### src/rtl/rf_access_ctrl_pkg.sv
// Shared CPU register-file constants and the access controller state type.
package cpu_pkg;

  localparam int RF_DEPTH  = 8;
  localparam int RF_ADDR_W = 3;
  localparam int RF_DATA_W = 4;

  typedef enum logic [2:0] {
    ST_IDLE    = 3'd0,
    ST_WR      = 3'd1,
    ST_RD_ADDR = 3'd2,
    ST_RD_DATA = 3'd3,
    ST_RSP     = 3'd4,
    ST_CLEAR   = 3'd5
  } rf_ctrl_state_t;

endpackage

### src/rtl/rf_access_ctrl_if.sv
// Command/response channel between the control unit (master) and rf_access_ctrl (slave).
interface rf_access_ctrl_if #(
  parameter int ADDR_W = cpu_pkg::RF_ADDR_W,
  parameter int DATA_W = cpu_pkg::RF_DATA_W
);

  logic              req_valid;
  logic              req_ready;
  logic              req_write;
  logic [ADDR_W-1:0] req_addr;
  logic [DATA_W-1:0] req_wdata;
  logic              rsp_valid;
  logic              rsp_ready;
  logic [DATA_W-1:0] rsp_data;

  modport master (
    output req_valid, req_write, req_addr, req_wdata, rsp_ready,
    input  req_ready, rsp_valid, rsp_data
  );

  modport slave (
    input  req_valid, req_write, req_addr, req_wdata, rsp_ready,
    output req_ready, rsp_valid, rsp_data
  );

endinterface

### src/rtl/rf_access_ctrl.sv
// Owns the register-file port: serialises read/write commands and runs a clear-all sweep.
// Write 2 cycles, read response after 2 cycles held until rsp_ready; req_ready only in IDLE.
module rf_access_ctrl
  import cpu_pkg::*;
#(
  parameter int DEPTH  = RF_DEPTH,
  parameter int ADDR_W = $clog2(DEPTH),
  parameter int DATA_W = RF_DATA_W
) (
  input  logic              clk,
  input  logic              rst,
  rf_access_ctrl_if.slave   bus,
  input  logic              clr_start,
  output logic              clr_busy,
  output logic              rf_wr_en,
  output logic [ADDR_W-1:0] rf_addr,
  output logic [DATA_W-1:0] rf_wdata,
  input  logic [DATA_W-1:0] rf_rdata
);

  localparam logic [2:0] S_IDLE    = 3'(ST_IDLE);
  localparam logic [2:0] S_WR      = 3'(ST_WR);
  localparam logic [2:0] S_RD_ADDR = 3'(ST_RD_ADDR);
  localparam logic [2:0] S_RD_DATA = 3'(ST_RD_DATA);
  localparam logic [2:0] S_RSP     = 3'(ST_RSP);
  localparam logic [2:0] S_CLEAR   = 3'(ST_CLEAR);

  logic [2:0]        r_state;
  logic              r_wr_en;
  logic [ADDR_W-1:0] r_addr;
  logic [DATA_W-1:0] r_wdata;
  logic              r_rsp_valid;
  logic [DATA_W-1:0] r_rsp_data;
  logic              r_clr_busy;
  logic              w_clr_last;

  assign w_clr_last = (r_addr == ADDR_W'(DEPTH - 1));

  always_ff @(posedge clk or posedge rst) begin
    if (rst) begin
      r_state     <= S_IDLE;
      r_wr_en     <= 1'b0;
      r_addr      <= '0;
      r_wdata     <= '0;
      r_rsp_valid <= 1'b0;
      r_rsp_data  <= '0;
      r_clr_busy  <= 1'b0;
    end else begin
      case (r_state)
        S_IDLE: begin
          if (clr_start) begin
            r_addr     <= '0;
            r_wdata    <= '0;
            r_wr_en    <= 1'b1;
            r_clr_busy <= 1'b1;
            r_state    <= S_CLEAR;
          end else if (bus.req_valid) begin
            r_addr <= bus.req_addr;
            if (bus.req_write) begin
              r_wdata <= bus.req_wdata;
              r_wr_en <= 1'b1;
              r_state <= S_WR;
            end else begin
              r_wr_en <= 1'b0;
              r_state <= S_RD_ADDR;
            end
          end
        end
        S_WR: begin
          r_wr_en <= 1'b0;
          r_state <= S_IDLE;
        end
        S_RD_ADDR: begin
          r_state <= S_RD_DATA;
        end
        // File output now reflects the address presented in RD_ADDR.
        S_RD_DATA: begin
          r_rsp_data  <= rf_rdata;
          r_rsp_valid <= 1'b1;
          r_state     <= S_RSP;
        end
        S_RSP: begin
          if (bus.rsp_ready) begin
            r_rsp_valid <= 1'b0;
            r_state     <= S_IDLE;
          end
        end
        S_CLEAR: begin
          if (w_clr_last) begin
            r_wr_en    <= 1'b0;
            r_addr     <= '0;
            r_clr_busy <= 1'b0;
            r_state    <= S_IDLE;
          end else begin
            r_addr <= r_addr + ADDR_W'(1);
          end
        end
        default: begin
          r_wr_en     <= 1'b0;
          r_rsp_valid <= 1'b0;
          r_clr_busy  <= 1'b0;
          r_state     <= S_IDLE;
        end
      endcase
    end
  end

  assign bus.req_ready = (r_state == S_IDLE);
  assign bus.rsp_valid = r_rsp_valid;
  assign bus.rsp_data  = r_rsp_data;
  assign clr_busy      = r_clr_busy;
  assign rf_wr_en      = r_wr_en;
  assign rf_addr       = r_addr;
  assign rf_wdata      = r_wdata;

endmodule

### src/flat_wrapper.sv
// flat-port wrapper written by rule: the top's interface ports become plain ports
module rf_access_ctrl_flat import cpu_pkg::*;
#(
  parameter int DEPTH  = RF_DEPTH,
  parameter int ADDR_W = $clog2(DEPTH),
  parameter int DATA_W = RF_DATA_W
)
  (clk, rst, clr_start, clr_busy, rf_wr_en, rf_addr, rf_wdata, rf_rdata, bus_req_valid, bus_req_write, bus_req_addr, bus_req_wdata, bus_rsp_ready, bus_req_ready, bus_rsp_valid, bus_rsp_data);
  rf_access_ctrl_if #(.ADDR_W(ADDR_W), .DATA_W(DATA_W)) bus_i ();
  input  logic clk;
  input  logic rst;
  input  logic clr_start;
  output logic clr_busy;
  output logic rf_wr_en;
  output logic [ADDR_W-1:0] rf_addr;
  output logic [DATA_W-1:0] rf_wdata;
  input  logic [DATA_W-1:0] rf_rdata;
  input wire logic [$bits(bus_i.req_valid)-1:0] bus_req_valid;
  input wire logic [$bits(bus_i.req_write)-1:0] bus_req_write;
  input wire logic [$bits(bus_i.req_addr)-1:0] bus_req_addr;
  input wire logic [$bits(bus_i.req_wdata)-1:0] bus_req_wdata;
  input wire logic [$bits(bus_i.rsp_ready)-1:0] bus_rsp_ready;
  output wire logic [$bits(bus_i.req_ready)-1:0] bus_req_ready;
  output wire logic [$bits(bus_i.rsp_valid)-1:0] bus_rsp_valid;
  output wire logic [$bits(bus_i.rsp_data)-1:0] bus_rsp_data;
  assign bus_i.req_valid = bus_req_valid;
  assign bus_i.req_write = bus_req_write;
  assign bus_i.req_addr = bus_req_addr;
  assign bus_i.req_wdata = bus_req_wdata;
  assign bus_i.rsp_ready = bus_rsp_ready;
  assign bus_req_ready = bus_i.req_ready;
  assign bus_rsp_valid = bus_i.rsp_valid;
  assign bus_rsp_data = bus_i.rsp_data;
  rf_access_ctrl #(.DEPTH(DEPTH), .ADDR_W(ADDR_W), .DATA_W(DATA_W)) u_core (.clk(clk), .rst(rst), .bus(bus_i), .clr_start(clr_start), .clr_busy(clr_busy), .rf_wr_en(rf_wr_en), .rf_addr(rf_addr), .rf_wdata(rf_wdata), .rf_rdata(rf_rdata));
endmodule
### config.mk
export PLATFORM = asap7
export DESIGN_NAME = rf_access_ctrl_flat
export DESIGN_NICKNAME = d
export VERILOG_FILES = /design/src/rtl/rf_access_ctrl_pkg.sv /design/src/rtl/rf_access_ctrl_if.sv /design/src/rtl/rf_access_ctrl.sv /design/src/flat_wrapper.sv
export SDC_FILE = /design/constraint.sdc
export NUM_CORES = 1
export LEC_CHECK = 0
export ABC_AREA = 1
export BUFFER_PORTS_ARGS = -buffer_cell BUFx4_ASAP7_75t_R
export CAP_MARGIN = 20
export CORE_MARGIN = 1.2
export CORE_UTILIZATION = 44
export CORNER = BC
export DETAILED_ROUTE_END_ITERATION = 7
export GPL_ROUTABILITY_DRIVEN = 0
export HOLD_SLACK_MARGIN = 2.0
export PLACE_DENSITY = 0.73
export SETUP_SLACK_MARGIN = 2.0
export SYNTH_ARGS = -nofsm -noshare
export SYNTH_HDL_FRONTEND = slang
export SYNTH_SLANG_ARGS = --single-unit
### constraint.sdc
# times in ps, capacitances in fF
create_clock -name clk -period 430 [get_ports clk]
set_input_delay 21.5 -clock clk [delete_from_list [all_inputs] [get_ports clk]]
set_output_delay 21.5 -clock clk [all_outputs]
set_load 0.5 [all_outputs]
# After elaboration in Yosys (flattened, before gate mapping)
# Cells that the tools add are included.
[word_totals]
elab_cells = 56
register_bits = 17
in_bits = 17
[op_classes]
muxes = 22
addsub = 1
n_reduce_logical = 13
eq_ne = 10
n_bitwise = 3
[op_table]
columns = ["cell", "n"]
rows = [
  ["$mux W3", 7],
  ["$pmux W3 S5", 1],
  ["$mux W4", 3],
  ["$reduce_and A3 Y1", 4],
  ["$eq A3 B3 Y1 const B", 3],
  ["$pmux W1 S3", 3],
  ["$reduce_or A4 Y1", 2],
  ["$eq A3 B2 Y1 const B", 2],
  ["$mux W1", 6],
  ["$pmux W3 S2", 1],
  ["$reduce_bool A2 Y1", 3],
  ["$ne A2 B2 Y1 const B", 2],
  ["$reduce_and A2 Y1", 2],
  ["$add A3 B1 Y3 const B", 1],
  ["$eq A3 B1 Y1 const B", 1],
  ["$logic_not A3 Y1", 1],
  ["$ne A3 B3 Y1 const B", 1],
  ["$not A1 Y1", 3],
  ["$reduce_or A3 Y1", 1],
  ["$mux W2", 1],
  ["$ne A2 B1 Y1 const B", 1],
]

# Depth between registers and ports, before layout
[depth]
ltp_word = 4
mapped_depth = 7
depth_no_buf = 6

# Worst setup path before layout
# OpenSTA, ideal clock, no wires.
[synth_path]
path_kind = "register to register"
startpoint = "register u_core.r_state[0]"
endpoint = "register u_core.r_state[1]"
path_slack_ps = 276.6
t_arrival_ps = 138.8
t_required_ps = 415.4
path_stages_with_launch = 7
period_less_slack_ps = 153.4
setup_ps = 14.6
path_cell_list = "DFFASRHQNx1 > BUFx6f > INVx2 > NAND3x2 > NOR2x1 > NOR3x1 > AND2x2"
[synth_between]
elab_chain_cells = 3
elab_cells_between_ends = 10
[synth_lines]
columns = ["element", "line_no", "rtl"]
rows = [
  ["from (decl)", "rf_access_ctrl.sv:28", "logic [2:0] r_state;"],
  ["from (signal assigned)", "rf_access_ctrl.sv:41", "r_state <= S_IDLE;"],
  ["from (signal assigned)", "rf_access_ctrl.sv:56", "r_state <= S_CLEAR;"],
  ["from (signal assigned)", "rf_access_ctrl.sv:62", "r_state <= S_WR;"],
  ["$eq A3 B3 Y1 / $logic_not A3 Y1 (equally long branches)", "rf_access_ctrl.sv:49", "case (r_state)"],
  ["$ne A2 B2 Y1 (no line), or another cell as far along", "--", ""],
  ["$reduce_and A3 Y1 (no line)", "--", ""],
]
# Several ways; a longest one is shown, not always the timed one.
# A chain may end at the register's enable or synchronous reset.

# Worst setup path after layout
[layout_path]
startpoint = "register u_core.r_state[0]"
endpoint = "output bus_req_ready"
[layout_between]
elab_chain_cells = 1
[layout_lines]
columns = ["element", "line_no", "rtl"]
rows = [
  ["$logic_not A3 Y1", "rf_access_ctrl.sv:108", "assign bus.req_ready = (r_state == S_IDLE);"],
  ["to (decl)", "flat_wrapper.sv:23", "output wire logic [$bits(bus_i.req_ready)-1:0] bus_req_ready;"],
]
# Every way passes these cells.

==> metrics list <==
* Core area: 35.9 um^2
* Finished Core Util: 60.7%
- Synthesis produced a netlist whose cell count is 119.
- STA puts the critical path data arrival time at 171 ps.
- Of all flip-flops after synthesis, the portion carrying an async set or reset was 100%.
- For this run, the leading register cell type out of synthesis is DFFASRHQNx1.
* Worst supply voltage drop on vdd: 4080 uV
* Worst slew slack as a fraction of its limit: 66.9%
* Overall global routing resource usage: 5.23%
- For this design the ratio of total power to cell area is 16900 mW/mm^2.
- Clock-pin slew reported for the worst setup and hold paths after clock tree synthesis: 25 ps
- On the final layout, the worst clock skew is 2.57 ps.
* Vias per cell: ~5.1
- The setup path with the least slack is of type flip-flop to output port.
- Antenna cell count: 0
* Seq/Total Area, Yosys: 38.8%
* Aggregate negative setup slack: 0 ps
- Dividing the detail-routed wire length by the instance count gives around 1.3 um.
- Once the clock tree was built, the setup fixing pass inserted 0 buffers.
- The floorplan step set the die width to about 8.5 um.
- Across the run, the number of max-cap violations was 0.
- The pre-antenna-repair detailed-routing pass consisted of 2 iterations.
* Path type of the worst min-delay path: input pin to async pin
* Result of the run: finished, final reports clean
- In this run the cell area measured after placement is 21.2 um^2.
- Layout fillers: 206
* Final setup violation count: 0
- Count of warnings emitted by yosys: 1
- Die footprint: 73.0 um^2
- Smallest setup slack after layout: ~240 ps
- Count of cell types in the netlist: 24
- Total congestion overflow after global routing: 0
* Layout-stage area growth over the synthesis result: 31.3%
- Leakage: 0.0109 uW
- Clock Tree Root: BUFx2
- Share of the synthesized area in the top cell type: slightly below 40%
- For this run, design rule violations remaining after detail routing come to 0.
* Area of the multi-input gates: between 8 and 9 um^2
- Gates resized, CTS repair: 0
- Level count of the clock H-tree: 1
- In this run the worst path has a maximum fanout of 7.
* Number of nets in the finished design: 189
- After layout, the minimum clock period comes to 192 ps.
- Worst Setup End Kind: output port
* Slew of the pin with the lowest slew margin: 106 ps
- Entering global routing, the biggest net connects 18 pins.
- Post-detail-place hpwl: 231 um
* Largest area contributor in the netlist: DFFASRHQNx1
* Routed wire length: 276 um
- Clock latency on the worst-skew pair, taken at its later pin, is between 30 and 40 ps.
- Average size of a mapped cell: 0.140 um^2
* Register Area: about 6.4 um^2
- Critical path startpoint category: flip-flop
* Total of flip-flops plus latches after synthesis: 17
* Initial core utilization: 46.2%
- Placement row count: 22
* Overall die height: between 8 and 9 um
* Total vias in the final route: 1100
- Setup repair after global routing left no endpoint under its margin.
- Most frequent standard cell in the layout excluding fill and tap cells: BUFx4
- Layout Cells excl Fill: 215
- Placement Setup Slack: 244 ps
- TritonCTS sink count: 17
- Vias in the first global route: about 1100
* Ports: 32
- TritonCTS clock tree: built
* Mapped cell area: between 15 and 20 um^2
- Global-route wire length before repair: 475 um
- Iteration-0 DRC count of the detailed router: 18
* Final Cycle Share: 44.8%
- With fillers left out, the area of the finished cells amounts to 21.8 um^2.
- Buffers placed on the I/O ports in this run total 31.
* Number of routed nets with antenna violations: 0
* Fraction of final layout cells sized beyond drive strength 1: 37.4%
- By area the synthesized netlist is led by DFFASRHQNx1, OAI21x1, NOR2x1, AND2x2, INVx1.
- Data on the critical path is required at its endpoint by 409 ps.
* Final Hold Vio Count: 0
* Maximum number of buffers from clock root to sink: 2
- Number of instances in the placed design: ~210
- The max-slew violation total from the final report is 0.
* Number of buffers inserted during clock tree synthesis: 3
* Most used cells in the layout excluding fill and tap cells: BUFx4, INVx1, DFFASRHQNx1, TIEHIx1, NOR2x1
* Maximum clock frequency: 5200 MHz
-- cells in the mapped netlist (2+ instances only) --
library cell,n
INVx1,20
NAND2x1,10
NOR3x1,4
INVx2,2
NOR2x1,13
OAI21x1,10
BUFx6f,2
AOI21x1,4
NAND2x2,2
NOR2x2,2
AO21x1,6
NAND3x1,5
DFFASRHQNx1,17
OA21x2,2
AND2x2,11
-- state kept, by name, summed over array words and instances (netlist names) --
signal                cells
u_core.rf_wdata           4
u_core.rf_addr            3
u_core.rf_wr_en           1
u_core.r_state            3
u_core.bus.rsp_data       4
u_core.bus.rsp_valid      1
u_core.clr_busy           1
-- cell type report --
| type | instances | share of cell area (%) |
|---|---|---|
| clock buffer | 3 | 1.00 |
| multi-input combinational | 75 | 38.8 |
| sequential | 17 | 29.6 |
| timing repair buffer | 35 | 15.9 |
| inverter | 23 | 5.08 |
| tap | 44 | 5.89 |
| tie | 17 | 3.41 |
| clock inverter | 1 | 0.401 |
-- logic make-up (layout without fill, tap and decap cells) --
family / after synthesis / count (layout) / share of synthesized area, %
AOI/OAI and AO/OA: 24 / 24 / 16.7
xor gates and xnor gates: 1 / 1 / 0.966
buffers and inverters: 26 / 62 / 10.0
DFF: 17 / 17 / 38.8
other: 1 / 17 / 0.263
and+or+nand+nor: 50 / 50 / 33.3
-- where the power goes --
group	internal [uW]	switching, uW	leakage (uW)
combinational	106	107	0.00877
sequential	91.6	31.8	0.00188
clock	11.0	21.5	0.000196
-- per-stage QoR --
stage / hold WS [ps] / total power, uW
global placement: 38.4 / 337
floorplan: 24.4 / 292
global route: 13.3 / 385
CTS: 2.12 / 371
detailed placement: 38.6 / 339
finish: 12.6 / 368
-- worst max-delay path, cell delays in order (launching register included) --
cell and delay [ps]:
DFFASRHQNx1 74, NAND2x2 31, NOR2x2 12, BUFx4 20
-- path summary, 6_finish.rpt --
check,from,slack [ps],end,cells after the start
hold reg to reg,u_core.clr_busy$_DFFE_PP0P_,39,u_core.clr_busy$_DFFE_PP0P_,1
min in group clk,rf_rdata[0],15,u_core.bus.rsp_data[0]$_DFFE_PP0P_,3
max in group asynchronous,rst,397,u_core.rf_addr[0]$_DFFE_PP0P_,2
setup reg to reg,u_core.r_state[0]$_DFFE_PP0P_,243,u_core.r_state[1]$_DFFE_PP0P_,5
hold / removal,rst,13,u_core.bus.rsp_data[2]$_DFFE_PP0P_,2
setup / recovery,u_core.r_state[0]$_DFFE_PP0P_,238,bus_req_ready,3
-- repair_timing --
action	4_1_cts	5_1_grt
setup endpoints to repair	0	0
hold endpoints to repair	0	4
hold buffers	0	4
-- layer usage --
layer	up-vias	global-route usage, %	routed length (um)	share of wire (%)
M6	0	0	0	0
M7	-	0	0	0
M2	576	11.6	107	39
M1	451	-	-	-
M4	17	2.52	31	11
M3	56	9.31	122	44
M5	0	2.45	16	5.8
No activity file was read; power rests on OpenSTA's default activity.
